## src/rtl/sequential_pkg.sv

```systemverilog
// Shared helpers for the sequential-logic chapter blocks.
// Elaboration-time sizing checks used by counters and registers.
package sequential_pkg;

    // Ceiling log2, evaluated at elaboration time.
    function automatic int clog2(input int value);
        int result;
        int rem;
        result = 0;
        rem = value - 1;
        while (rem > 0) begin
            result = result + 1;
            rem = rem >> 1;
        end
        return result;
    endfunction

    // A modulus is legal when 2 <= modulus <= 2**width.
    function automatic bit modulus_ok(input int width, input int modulus);
        return (modulus >= 2) && (clog2(modulus) <= width);
    endfunction

endpackage

```

## src/rtl/mod_n_counter_if.sv

```systemverilog
// Control and status bundle of the modulo-N counter.
// The master drives the controls; the counter is the slave.
interface mod_n_counter_if #(
    parameter int WIDTH = 4
);
    logic             io_clear;
    logic             io_load;
    logic [WIDTH-1:0] io_data;
    logic             io_enable;
    logic             io_up;
    logic [WIDTH-1:0] io_q;
    logic             io_tc;
    logic             io_overflow;

    modport master (
        output io_clear,
        output io_load,
        output io_data,
        output io_enable,
        output io_up,
        input  io_q,
        input  io_tc,
        input  io_overflow
    );

    modport slave (
        input  io_clear,
        input  io_load,
        input  io_data,
        input  io_enable,
        input  io_up,
        output io_q,
        output io_tc,
        output io_overflow
    );
endinterface

```

## src/rtl/enable_reset_ff.sv

```systemverilog
// Single flip-flop cell with enable and synchronous clear.
// Clear only acts when the cell is enabled.
module enable_reset_ff (
    input  logic clock,
    input  logic reset,
    input  logic io_enable,
    input  logic io_clear,
    input  logic io_d,
    output logic io_q
);
    // Async reset; enabled edges take clear or data.
    always_ff @(posedge clock or negedge reset) begin
        if (!reset) begin
            io_q <= 1'b0;
        end else if (io_enable) begin
            io_q <= io_clear ? 1'b0 : io_d;
        end
    end
endmodule

```

## src/rtl/enable_reset_register.sv

```systemverilog
// Bank of enable/clear flip-flop cells sharing clock and reset.
// Forms the state register of multi-bit sequential blocks.
module enable_reset_register #(
    parameter int WIDTH = 4
) (
    input  logic             clock,
    input  logic             reset,
    input  logic             io_enable,
    input  logic             io_clear,
    input  logic [WIDTH-1:0] io_data,
    output logic [WIDTH-1:0] io_q
);
    for (genvar i = 0; i < WIDTH; i++) begin : g_cell
        enable_reset_ff u_ff (
            .clock     (clock),
            .reset     (reset),
            .io_enable (io_enable),
            .io_clear  (io_clear),
            .io_d      (io_data[i]),
            .io_q      (io_q[i])
        );
    end
endmodule

```

## src/rtl/mod_n_counter.sv

```systemverilog
// Modulo-N up/down counter with load, clear, terminal count
// and a sticky wrap flag, built on an enable/clear register bank.
module mod_n_counter
    import sequential_pkg::*;
#(
    parameter int WIDTH   = 4,
    parameter int MODULUS = 10
) (
    input  logic           clock,
    input  logic           reset,
    mod_n_counter_if.slave bus
);
    if (!modulus_ok(WIDTH, MODULUS)) begin : g_bad_modulus
        $error("mod_n_counter: MODULUS out of range for WIDTH");
    end

    localparam logic [WIDTH:0]   MOD  = MODULUS[WIDTH:0];
    localparam logic [WIDTH:0]   LAST = MOD - 1'b1;

    logic [WIDTH-1:0] q;
    logic [WIDTH-1:0] d;
    logic [WIDTH:0]   q_ext;
    logic [WIDTH:0]   inc_ext;
    logic [WIDTH:0]   dec_ext;
    logic [WIDTH:0]   data_ext;
    logic             at_top;
    logic             at_zero;
    logic             sel_clear;
    logic             sel_load;
    logic             sel_up;
    logic             sel_down;
    logic             sel_hold;
    logic             wrap;
    logic             reg_en;
    logic             ovf_q;

    // Wide arithmetic: carry-out of +1 at MODULUS, borrow of -1 at 0.
    assign q_ext    = {1'b0, q};
    assign inc_ext  = q_ext + 1'b1;
    assign dec_ext  = q_ext - 1'b1;
    assign data_ext = {1'b0, bus.io_data};
    assign at_top   = (inc_ext == MOD);
    assign at_zero  = dec_ext[WIDTH];

    // One-hot selects encoding clear > load > count > hold.
    assign sel_clear = bus.io_clear;
    assign sel_load  = !bus.io_clear && bus.io_load;
    assign sel_up    = !bus.io_clear && !bus.io_load
                       && bus.io_enable && bus.io_up;
    assign sel_down  = !bus.io_clear && !bus.io_load
                       && bus.io_enable && !bus.io_up;
    assign sel_hold  = !(sel_clear || sel_load || sel_up || sel_down);

    // Next-state mux feeding the register data inputs.
    always_comb begin
        d    = q;
        wrap = 1'b0;
        unique case (1'b1)
            sel_clear: d = '0;
            sel_load: begin
                if (data_ext < MOD) d = bus.io_data;
                else                d = LAST[WIDTH-1:0];
            end
            sel_up: begin
                if (at_top) begin
                    d    = '0;
                    wrap = 1'b1;
                end else begin
                    d = inc_ext[WIDTH-1:0];
                end
            end
            sel_down: begin
                if (at_zero) begin
                    d    = LAST[WIDTH-1:0];
                    wrap = 1'b1;
                end else begin
                    d = dec_ext[WIDTH-1:0];
                end
            end
            sel_hold: d = q;
            default:  d = q;
        endcase
    end

    assign reg_en = bus.io_clear | bus.io_load | bus.io_enable;

    enable_reset_register #(
        .WIDTH (WIDTH)
    ) u_state (
        .clock     (clock),
        .reset     (reset),
        .io_enable (reg_en),
        .io_clear  (bus.io_clear),
        .io_data   (d),
        .io_q      (q)
    );

    // Sticky wrap flag; only reset or clear drop it.
    always_ff @(posedge clock or negedge reset) begin
        if (!reset) begin
            ovf_q <= 1'b0;
        end else if (bus.io_clear) begin
            ovf_q <= 1'b0;
        end else if (wrap) begin
            ovf_q <= 1'b1;
        end
    end

    assign bus.io_q        = q;
    assign bus.io_overflow = ovf_q;
    assign bus.io_tc       = bus.io_enable
                             & (bus.io_up ? at_top : at_zero);
endmodule

```

## src/flat_wrapper.sv

```systemverilog
// flat-port wrapper written by rule: the top's interface ports become plain ports
module mod_n_counter_flat import sequential_pkg::*;
#(
    parameter int WIDTH   = 4,
    parameter int MODULUS = 10
)
  (clock, reset, bus_io_clear, bus_io_load, bus_io_data, bus_io_enable, bus_io_up, bus_io_q, bus_io_tc, bus_io_overflow);
  mod_n_counter_if #(.WIDTH(WIDTH)) bus_i ();
  input  logic clock;
  input  logic reset;
  input wire logic [$bits(bus_i.io_clear)-1:0] bus_io_clear;
  input wire logic [$bits(bus_i.io_load)-1:0] bus_io_load;
  input wire logic [$bits(bus_i.io_data)-1:0] bus_io_data;
  input wire logic [$bits(bus_i.io_enable)-1:0] bus_io_enable;
  input wire logic [$bits(bus_i.io_up)-1:0] bus_io_up;
  output wire logic [$bits(bus_i.io_q)-1:0] bus_io_q;
  output wire logic [$bits(bus_i.io_tc)-1:0] bus_io_tc;
  output wire logic [$bits(bus_i.io_overflow)-1:0] bus_io_overflow;
  assign bus_i.io_clear = bus_io_clear;
  assign bus_i.io_load = bus_io_load;
  assign bus_i.io_data = bus_io_data;
  assign bus_i.io_enable = bus_io_enable;
  assign bus_i.io_up = bus_io_up;
  assign bus_io_q = bus_i.io_q;
  assign bus_io_tc = bus_i.io_tc;
  assign bus_io_overflow = bus_i.io_overflow;
  mod_n_counter #(.WIDTH(WIDTH), .MODULUS(MODULUS)) u_core (.clock(clock), .reset(reset), .bus(bus_i));
endmodule
```

## config.mk

```make
export PLATFORM = asap7
export DESIGN_NAME = mod_n_counter_flat
export DESIGN_NICKNAME = d
export VERILOG_FILES = /design/src/rtl/sequential_pkg.sv /design/src/rtl/mod_n_counter_if.sv /design/src/rtl/enable_reset_ff.sv /design/src/rtl/enable_reset_register.sv /design/src/rtl/mod_n_counter.sv /design/src/flat_wrapper.sv
export SDC_FILE = /design/constraint.sdc
export NUM_CORES = 1
export LEC_CHECK = 0
export BUFFER_PORTS_ARGS = -buffer_cell BUFx2_ASAP7_75t_R
export CORE_MARGIN = 1
export CORE_UTILIZATION = 47
export CORNER = WC
export CTS_CLUSTER_DIAMETER = 15
export DETAILED_ROUTE_END_ITERATION = 12
export PLACE_DENSITY_LB_ADDON = 0.15
export SLEW_MARGIN = 20
export SYNTH_ARGS = -nofsm -noshare
export SYNTH_HDL_FRONTEND = slang
export SYNTH_SLANG_ARGS = --single-unit
export TNS_END_PERCENT = 1
```

## constraint.sdc

```tcl
# times in ps, capacitances in fF
create_clock -name clock -period 340 [get_ports clock]
set_input_delay 17 -clock clock [delete_from_list [all_inputs] [get_ports clock]]
set_output_delay 17 -clock clock [all_outputs]
set_load 1 [all_outputs]
```

# --- Word-level counts from Yosys, hierarchy flattened ---
# Cells that the tools add are included.
op_classes:
  addsub: 2
  mux: 14
  order_cmp: 1
  n_reduce_logical: 11
  n_eq_ne: 1
  n_bitwise: 3
op_table:
  columns: ["op", "n"]
  rows:
  - ["$mux W4", 3]
  - ["$pmux W4 S3", 1]
  - ["$mux W1", 9]
  - ["$add A4 B1 Y5 const B", 1]
  - ["$eq A5 B4 Y1 const B", 1]
  - ["$logic_and A1 B1 Y1", 5]
  - ["$sub A4 B1 Y5 const B", 1]
  - ["$lt A4 B4 Y1 const B", 1]
  - ["$reduce_bool A4 Y1", 1]
  - ["$logic_not A1 Y1", 3]
  - ["$or A1 B1 Y1", 2]
  - ["$pmux W1 S2", 1]
  - ["$reduce_and A2 Y1", 1]
  - ["$reduce_bool A2 Y1", 1]
  - ["$and A1 B1 Y1", 1]
word_totals:
  elab_cells: 37
  inputBits: 10
  ff_bits: 5

# --- Depth between registers and ports, before layout ---
# Gate-level depths: netlist of the first run.
logic_depth:
  ltp_word: 7
  ltp_mapped: 6
  mapped_depth_nobuf: 4

# --- By module ---
# A second synthesis of the first run with hierarchy kept.
unflattened:
  hier_cells: 77
  hier_area_um2: 8.631
by_module_without_submodules:
  columns: ["module", "area_per_inst_um2", "seq_area_each_um2", "cells_each", "n_inst"]
  rows:
  - ["mod_n_counter", 5.307, 0.379, 53, 1]
  - ["enable_reset_ff", 0.831, 0.379, 6, 4]

# --- Worst setup path before layout of the first run ---
# OpenSTA, ideal clock, no wires.
synth_path:
  kind: "flip-flop to flip-flop"
  startpoint: "register u_core.u_state.g_cell[1].u_ff.io_q"
  endpoint: "register u_core.u_state.g_cell[1].u_ff.io_q"
  period_less_slack_ps: 366.0
  path_stages_with_launch: 7
  slack_ps: -26.0
  path_buffers: 2
  arrival_time_ps: 355.4
  cell_sequence: "DFFASRHQNx1 > BUFx12f > XOR2x1 > OA211x2 > OA211x2 > OA211x2 > BUFx6f"
synth_via:
  elab_chain_cells: 5
synth_lines:
  columns: ["item", "line", "source"]
  rows:
  - ["start, declared", "enable_reset_ff.sv:9", "output logic io_q"]
  - ["start signal, assigned", "enable_reset_ff.sv:16", "io_q <= io_clear ? 1'b0 : io_d;"]
  - ["$add A4 B1 Y5", "mod_n_counter.sv:39", "assign inc_ext = q_ext + 1'b1;"]
  - ["$eq A5 B4 Y1", "mod_n_counter.sv:42", "assign at_top = (inc_ext == MOD);"]
  - ["$mux W4", "mod_n_counter.sv:65", "if (at_top) begin"]
  - ["$pmux W4 S3 *", "mod_n_counter.sv:58", "unique case (1'b1)"]
  - ["$mux W1 *", "enable_reset_ff.sv:16", null]
# Every way passes the cells marked *; elsewhere a longest branch is shown, timed or not.
# A chain may end at the register's enable or synchronous reset.

# --- Final worst setup path of the first run ---
layout_path:
  startpoint: "register u_core.u_state.g_cell[0].u_ff.io_q"
  endpoint: "register u_core.u_state.g_cell[1].u_ff.io_q"
layout_via:
  elab_chain_cells: 5
layout_lines:
  columns: ["item", "line"]
  rows:
  - ["start, declared", "enable_reset_ff.sv:9"]
  - ["start signal, assigned", "enable_reset_ff.sv:16"]
  - ["$add A4 B1 Y5", "mod_n_counter.sv:39"]
  - ["$eq A5 B4 Y1", "mod_n_counter.sv:42"]
  - ["$mux W4", "mod_n_counter.sv:65"]
  - ["$pmux W4 S3 *", "mod_n_counter.sv:58"]
  - ["$mux W1 *", "enable_reset_ff.sv:16"]
# Marks and branches as above.

==> metrics.md, run 1 <==
| Metric | Value |
|---|---|
| Grt ovf | 0 |
| Share of the synthesized netlist area taken by xor and xnor gates | 6.028% |
| Leakage component of the power | 119.3 nW |
| Area growth from synthesis to layout | 35.64% |
| Number of design rule violations left after detail routing | 0 |
| Number of instances in the synthesized netlist | 67 |
| Routed wire length per instance | between 1 and 1.5 um |
| Layout Utilization | 67.11% |
| Clock transition at path regs | 19 ps |
| Die Y | 6.182 um |
| Total of fill cells in the finished design | 113 |
| Relative slew margins | 78.97% |
| Number of pins with negative max-slew slack in the final report | 0 |
| Final HPWL DP | approximately 130 um |
| Placement Setup Slack | -2.406 ps |
| Multi-input logic area | ~4.8 sq um |
| CP Launch Type | register |
| Clock tree skew after final layout | 2.294 ps |
| Worst Hold Class | input port to async pin |
| Number of standard-cell rows in the floorplan | 15 |
| Floorplan Core Area | 16.62 sq um |
| Number of antenna repair diodes | 0 |
| Share of the synthesized area in compound gates (AO/OA/AOI/OAI) | 25.89% |
| Maximum vdd ir drop | 1190 uV |
| GPL Wtd Cong | approximately 0.47 |
| Setup slack after layout | -15.65 ps |
| Number of search-and-repair iterations in the first detailed-routing pass | 2 |
| Maximum number of pins on one net before global-route repair | 8 |
| Final net count | 113 |
| Data arrival time at the worst-slack endpoint | 400 ps |
| Critical-path maximum fanout | 5 |
| All-Layer GR Usage | 6.360% |
| Buffer depth of the longest clock path | 2 |
| Shortest clock period the worst path allows after layout | 355.7 ps |
| Sequential fraction of the synthesis area | between 20% and 30% |
| Cell chosen for the clock root | BUFx2_ASAP7_75t_R |
| Netlist Area Pre-Place | around 8.2 sq um |
| Number of failing hold endpoints at the final stage | 0 |
| Endpoints failing setup | 4 |
| Path depth of the worst reg2reg path | 5 |
| Share of post-route cells with drive strength above 1 | about 57% |
| Post-synthesis share of cell area spent on full adders, half adders and majority gates | 0% |
| Critical path class | register to register |
| Number of different library cells in the post-synthesis netlist | 28 |
| Effective utilization at floorplan | between 40% and 50% |
| Iteration-0 DRC count of the detailed router | 30 |
| First-pass GRT wire length | approximately 300 um |
| IO Pins | 16 |
| Number of violations of the max-capacitance limit | 0 |
| Violations in the final reports | negative setup slack |
| TritonCTS clock tree | built |
| Clock sink count | 5 |
| Vias | 752 |
| Syn. warnings | 1 |
| Via count of the first global-routing pass | approximately 730 |
| Avg Inst Size Synth | between 0.1 and 0.15 sq um |
| Status | complete, but fails checks |
| Post-detailed-route count of antenna-violating nets | 0 |
| PortBufs | 15 |
| Share of synthesized cell area in and, or, nand and nor gates | 26.24% |
| Width of the die | roughly 6 um |
| Slew at the pin with the worst max-slew slack | 67.31 ps |
| Worst-Skew Late Latency | 52 ps |
| Dominant combinational cell family by area after synthesis | simple AND/OR/NAND/NOR gates |
| Pwr per Cell Area | 4356 nW/um^2 |
| Proportion of register bits with asynchronous set or reset after synthesis | between 90% and 100% |
| Detail-routed via count per cell | 5.697 |
| Period Utilization, post-route | 104.6% |
| Level count of the clock H-tree | 1 |
| Number of register bits inferred by synthesis | 5 |
| Final WL | approximately 170 um |
| Register area | 1.895 sq um |
| Setup crit end kind | register |
| Unrepaired setup endpoints after global routing | true |
| Overall die area | 38.22 sq um |
| TritonCTS buffer count | 3 |
| Top achievable clock speed | 2812 MHz |
| Data required, critical path | 385 ps |
| Main synth FF type | DFFASRHQNx1_ASAP7_75t_R |
-- cell usage in the layout (no fill, tap or decap) --
master	synthesis	layout
AO32x1_ASAP7_75t_R	2	2
OA21x2_ASAP7_75t_R	5	5
AO21x1_ASAP7_75t_R	3	3
INVx1_ASAP7_75t_R	8	8
OR2x2_ASAP7_75t_R	1	1
XNOR2x2_ASAP7_75t_R	1	1
AND2x2_ASAP7_75t_R	2	2
DFFASRHQNx1_ASAP7_75t_R	5	5
AO22x1_ASAP7_75t_R	1	1
BUFx3_ASAP7_75t_R	0	3
AOI221x1_ASAP7_75t_R	2	2
NAND3x1_ASAP7_75t_R	1	1
XOR2x1_ASAP7_75t_R	1	1
OR4x2_ASAP7_75t_R	1	1
TIEHIx1_ASAP7_75t_R	1	5
NOR2x1_ASAP7_75t_R	5	5
AND4x2_ASAP7_75t_R	1	1
NAND2x1_ASAP7_75t_R	5	5
AND3x1_ASAP7_75t_R	2	2
NOR3x1_ASAP7_75t_R	1	1
OA211x2_ASAP7_75t_R	5	5
XOR2x2_ASAP7_75t_R	1	1
OR4x1_ASAP7_75t_R	2	2
OR3x1_ASAP7_75t_R	1	1
BUFx2_ASAP7_75t_R	5	38
-- worst max-delay path: stages, from the launching register on --
cell,delay [ps]
DFFASRHQNx1_ASAP7_75t_R,111
BUFx2_ASAP7_75t_R,47
XOR2x1_ASAP7_75t_R,39
OA211x2_ASAP7_75t_R,54
OA211x2_ASAP7_75t_R,49
OA211x2_ASAP7_75t_R,49
-- per-layer routing --
layer | global-route usage (%) | vias to the layer above | wire [um]
M1 | - | 290 | -
M2 | 12.85 | 410 | 62
M3 | 13.02 | 44 | 83
M4 | 1.874 | 8 | 18
M5 | 3.361 | 0 | 8
M6 | 0 | 0 | 0
M7 | 0 | - | 0
-- registers in the layout, indices dropped and copies added, names as in the netlist --
| signal | count |
|---|---|
| u_core.u_state.g_cell.u_ff.io_q | 4 |
| u_core.bus.io_overflow | 1 |
-- cells by family after synthesis --
group	count (synthesis)
AO/OA/AOI/OAI	18
XOR/XNOR	3
buffers and inverters	18
flip-flops	5
other	1
AND/OR/NAND/NOR	22
-- synthesized netlist by cell type, types with 2 or more instances --
| cell | instances | area [sq um] |
|---|---|---|
| OA211x2_ASAP7_75t_R | 5 | 0.5832 |
| OR4x1_ASAP7_75t_R | 2 | 0.2041 |
| AND2x2_ASAP7_75t_R | 2 | 0.1750 |
| AND3x1_ASAP7_75t_R | 2 | 0.1750 |
| NAND2x1_ASAP7_75t_R | 5 | 0.4374 |
| AO32x1_ASAP7_75t_R | 2 | 0.2333 |
| DFFASRHQNx1_ASAP7_75t_R | 5 | 1.895 |
| BUFx2_ASAP7_75t_R | 5 | 0.3645 |
| AO21x1_ASAP7_75t_R | 3 | 0.2624 |
| AOI221x1_ASAP7_75t_R | 2 | 0.4082 |
| INVx1_ASAP7_75t_R | 8 | 0.3499 |
| BUFx6f_ASAP7_75t_R | 2 | 0.2916 |
| NOR2x1_ASAP7_75t_R | 5 | 0.4374 |
| OA21x2_ASAP7_75t_R | 5 | 0.5103 |
-- what timing repair did --
| action | in CTS | in global routing |
|---|---|---|
| pin swaps | 3 | 4 |
| gates resized for setup | 2 | 0 |
| setup buffers | 10 | 1 |
| hold buffers | 3 | 0 |
| setup endpoints to repair | 4 | 4 |
| hold endpoints to repair | 6 | 0 |
-- power by group --
| group | internal (mW) | total [mW] | switching, mW |
|---|---|---|---|
| sequential | 0.0102 | 0.0112 | 0.000978 |
| combinational | 0.0123 | 0.0226 | 0.0101 |
| clock | 0.00916 | 0.0148 | 0.00566 |
-- stage by stage --
| step | std cells | hold slack, ps | instance area (sq um) | total power, mW | TNS [ps] |
|---|---|---|---|---|---|
| floorplan | 71 | -11.25 | 8.369 | 0.02722 | -25.38 |
| global route | 132 | 2.491 | 11.15 | 0.05066 | -76.15 |
| detailed placement | 114 | 14.60 | 9.812 | 0.03060 | -5.161 |
| finish | 132 | 3.550 | 11.15 | 0.04858 | -55.78 |
| global placement | 114 | 14.62 | 9.812 | 0.03061 | -5.970 |
| CTS | 131 | 3.902 | 11.08 | 0.04787 | -48.67 |
-- layout make-up --
cell class | instances | area share, %
clock buffer | 4 | 2.614
inverter | 8 | 3.137
multi-input combinational | 43 | 42.88
sequential | 5 | 16.99
tap | 30 | 7.843
tie | 5 | 1.961
timing repair buffer | 37 | 24.58
-- worst paths after layout --
path | slack [ps] | from | to
min in group clock | 14 | bus_io_data[2] | u_core.u_state.g_cell[2].u_ff.io_q
max | -16 | u_core.u_state.g_cell[0].u_ff.io_q | u_core.u_state.g_cell[1].u_ff.io_q
max in group asynchronous | 321 | reset | u_core.u_state.g_cell[1].u_ff.io_q
min | 4 | reset | u_core.bus.io_overflow
max reg2reg | -16 | u_core.u_state.g_cell[0].u_ff.io_q | u_core.u_state.g_cell[1].u_ff.io_q
min reg2reg | 101 | u_core.bus.io_overflow | u_core.bus.io_overflow
Note: power is estimated with default switching activity, not from simulation.
==> inputs of run 2 (changes only) <==
Settings changed: PLACE_DENSITY set to 0.73, PLACE_DENSITY_LB_ADDON 0.15 to not set.
==> metrics.md, run 2 (synthesis gave the netlist of run 1 again) <==
| Metric | Value |
|---|---|
| Status | complete, but fails checks |
| Violations in the final reports | negative setup slack |
| Share of post-route cells with drive strength above 1 | 53.68% (-3.2 points) |
| Routed wire length per instance | 1.256 um (-3.6%) |
| Endpoints failing setup | 4 (unchanged) |
| Level count of the clock H-tree | 1 (unchanged) |
| Buffer depth of the longest clock path | 2 (unchanged) |
| PortBufs | 15 (unchanged) |
| All-Layer GR Usage | 5.789% (-0.57 points) |
| Number of standard-cell rows in the floorplan | 15 (unchanged) |
| Width of the die | 6.182 um (unchanged) |
| TritonCTS clock tree | built |
| Setup slack after layout | -16.12 ps (-0.4705 ps) |
| Die Y | 6.182 um (unchanged) |
| Detail-routed via count per cell | 5.464 (-4.1%) |
| TritonCTS buffer count | 3 (unchanged) |
| Worst-Skew Late Latency | 54 ps (+2 ps) |
| First-pass GRT wire length | 270 um (-8.5%) |
| Register area | 1.895 sq um (unchanged) |
| Vias | 683 (-9.2%) |
| Slew at the pin with the worst max-slew slack | 73.73 ps (+6.420 ps) |
| Final HPWL DP | 125.4 um (-3.6%) |
| Number of pins with negative max-slew slack in the final report | 0 (unchanged) |
| Unrepaired setup endpoints after global routing | true |
| Area growth from synthesis to layout | 32.80% |
| Effective utilization at floorplan | 49.47% (unchanged) |
| Final net count | 106 (-6.2%) |
| Number of failing hold endpoints at the final stage | 0 (unchanged) |
| Pwr per Cell Area | 5100 nW/um^2 (+17%) |
| Period Utilization, post-route | 104.7% (+0.14 points) |
| GPL Wtd Cong | 0.4736 (+0.57%) |
| Clock sink count | 5 (unchanged) |
| Data required, critical path | 384 ps (about the same) |
| Overall die area | 38.22 sq um (unchanged) |
| Largest register by flop count | u_core.u_state.g_cell.u_ff.io_q |
| Leakage component of the power | 119.6 nW (+0.26%) |
| Setup crit end kind | register |
| Top achievable clock speed | 2808 MHz (-0.13%) |
| Final WL | 157 um (-8.7%) |
| Relative slew margins | 76.96% (-2.0 points) |
| Total of fill cells in the finished design | 103 (-8.8%) |
| Leading cell types in the layout, fill and taps excluded | BUFx2_ASAP7_75t_R, INVx1_ASAP7_75t_R |
| Number of search-and-repair iterations in the first detailed-routing pass | 3 (+1) |
| CP Launch Type | register |
| Cell chosen for the clock root | BUFx2_ASAP7_75t_R |
| Number of design rule violations left after detail routing | 0 (unchanged) |
| Critical path class | register to register |
| Most frequent standard cell in the layout excluding fill and tap cells | BUFx2_ASAP7_75t_R |
| Data arrival time at the worst-slack endpoint | 400 ps (about the same) |
| Post-detailed-placement cell area | 9.667 sq um (-1.5%) |
| Grt ovf | 0 (unchanged) |
| Shortest clock period the worst path allows after layout | 356.1 ps (+0.4705 ps) |
| Multi-input logic area | 4.782 sq um (unchanged) |
| Critical-path maximum fanout | 4 (-1) |
| Maximum vdd ir drop | 1404 uV (+18%) |
| Inst Count DP | 111 (-2.6%) |
| Worst Hold Class | input port to async pin |
| Clock tree skew after final layout | 3.728 ps (+1.434 ps) |
| Maximum number of pins on one net before global-route repair | 8 (unchanged) |
| Post-route standard cell area excluding fillers | 10.92 sq um (-2.1%) |
| Clock transition at path regs | 22 ps (+3 ps) |
| Number of non-filler instances in the completed layout | 125 (-5.3%) |
| IO Pins | 16 (unchanged) |
| Via count of the first global-routing pass | 680 (-7.2%) |
| Post-detailed-route count of antenna-violating nets | 0 (unchanged) |
| Flip-flop count of the largest register after layout | 4 (unchanged) |
| Floorplan Core Area | 16.62 sq um (unchanged) |
| Iteration-0 DRC count of the detailed router | 6 (-80%) |
| Number of antenna repair diodes | 0 (unchanged) |
| Number of violations of the max-capacitance limit | 0 (unchanged) |
-- run 2: timing repair --
item	in CTS	in global routing
gates cloned	0	0
resized for setup	4	0
setup endpoints to repair	3	4
setup buffers	6	1
hold buffers	3	0
hold endpoints to repair	6	0
pin swaps	6	2
-- run 2: critical path, stage by stage, from the launching register on --
cell                     delay (ps)
DFFASRHQNx1_ASAP7_75t_R         108
BUFx3_ASAP7_75t_R                42
XOR2x1_ASAP7_75t_R               40
OA211x2_ASAP7_75t_R              59
OA211x2_ASAP7_75t_R              49
OA211x2_ASAP7_75t_R              49
-- run 2: worst paths after layout --
kind                                                         start                                 end  slack [ps]  cells past startpoint
worst max-delay path            u_core.u_state.g_cell[0].u_ff.io_q  u_core.u_state.g_cell[1].u_ff.io_q         -16                      5
worst min-delay path                                         reset              u_core.bus.io_overflow        0.02                      3
worst max register to register  u_core.u_state.g_cell[0].u_ff.io_q  u_core.u_state.g_cell[1].u_ff.io_q         -16                      5
worst min register to register              u_core.bus.io_overflow              u_core.bus.io_overflow         101                      2
max in group asynchronous                                    reset  u_core.u_state.g_cell[1].u_ff.io_q         322                      3
min in group clock                                    bus_io_clear  u_core.u_state.g_cell[2].u_ff.io_q           8                      3
-- run 2: layout make-up --
cell class / count / share of cell area [%]
inverters: 8 / 3.204
multi-input cells: 43 / 43.79
flip-flops and latches: 5 / 17.36
well taps: 30 / 8.011
clock buffers: 4 / 3.872
tie cells: 5 / 2.003
repair buffers: 30 / 21.76
-- run 2: per-layer routing --
| layer | part of all wire (%) | global-route usage [%] | vias up | wire length, um |
|---|---|---|---|---|
| M7 | 0 | 0 | - | 0 |
| M6 | 0 | 0 | 0 | 0 |
| M5 | 4.5 | 2.641 | 0 | 7 |
| M4 | 13 | 2.342 | 8 | 21 |
| M3 | 47 | 11.24 | 38 | 74 |
| M2 | 34 | 12.22 | 362 | 54 |
| M1 | - | - | 275 | - |
-- run 2: per-stage QoR --
step	hold slack [ps]	setup TNS (ps)	util [%]	setup WS [ps]	total power [mW]
floorplan	-11.25	-25.38	-	-25.38	0.02722
global placement	14.69	-5.882	58.16	-5.882	0.03040
detailed placement	14.67	-6.464	58.16	-4.376	0.03040
CTS	0.1978	-49.43	65.26	-24.24	0.05537
global route	0.04467	-78.93	65.70	-26.31	0.05752
finish	0.02331	-38.41	65.70	-16.12	0.05569
-- run 2: power by group --
part	leakage [nW]	switching (mW)	total [mW]	internal, mW
Clock	7.07	0.00643	0.0230	0.0165
Sequential	10.1	0.00102	0.0112	0.0102
Combinational	102	0.00976	0.0215	0.0116
Total	120	0.0172	0.0557	0.0384
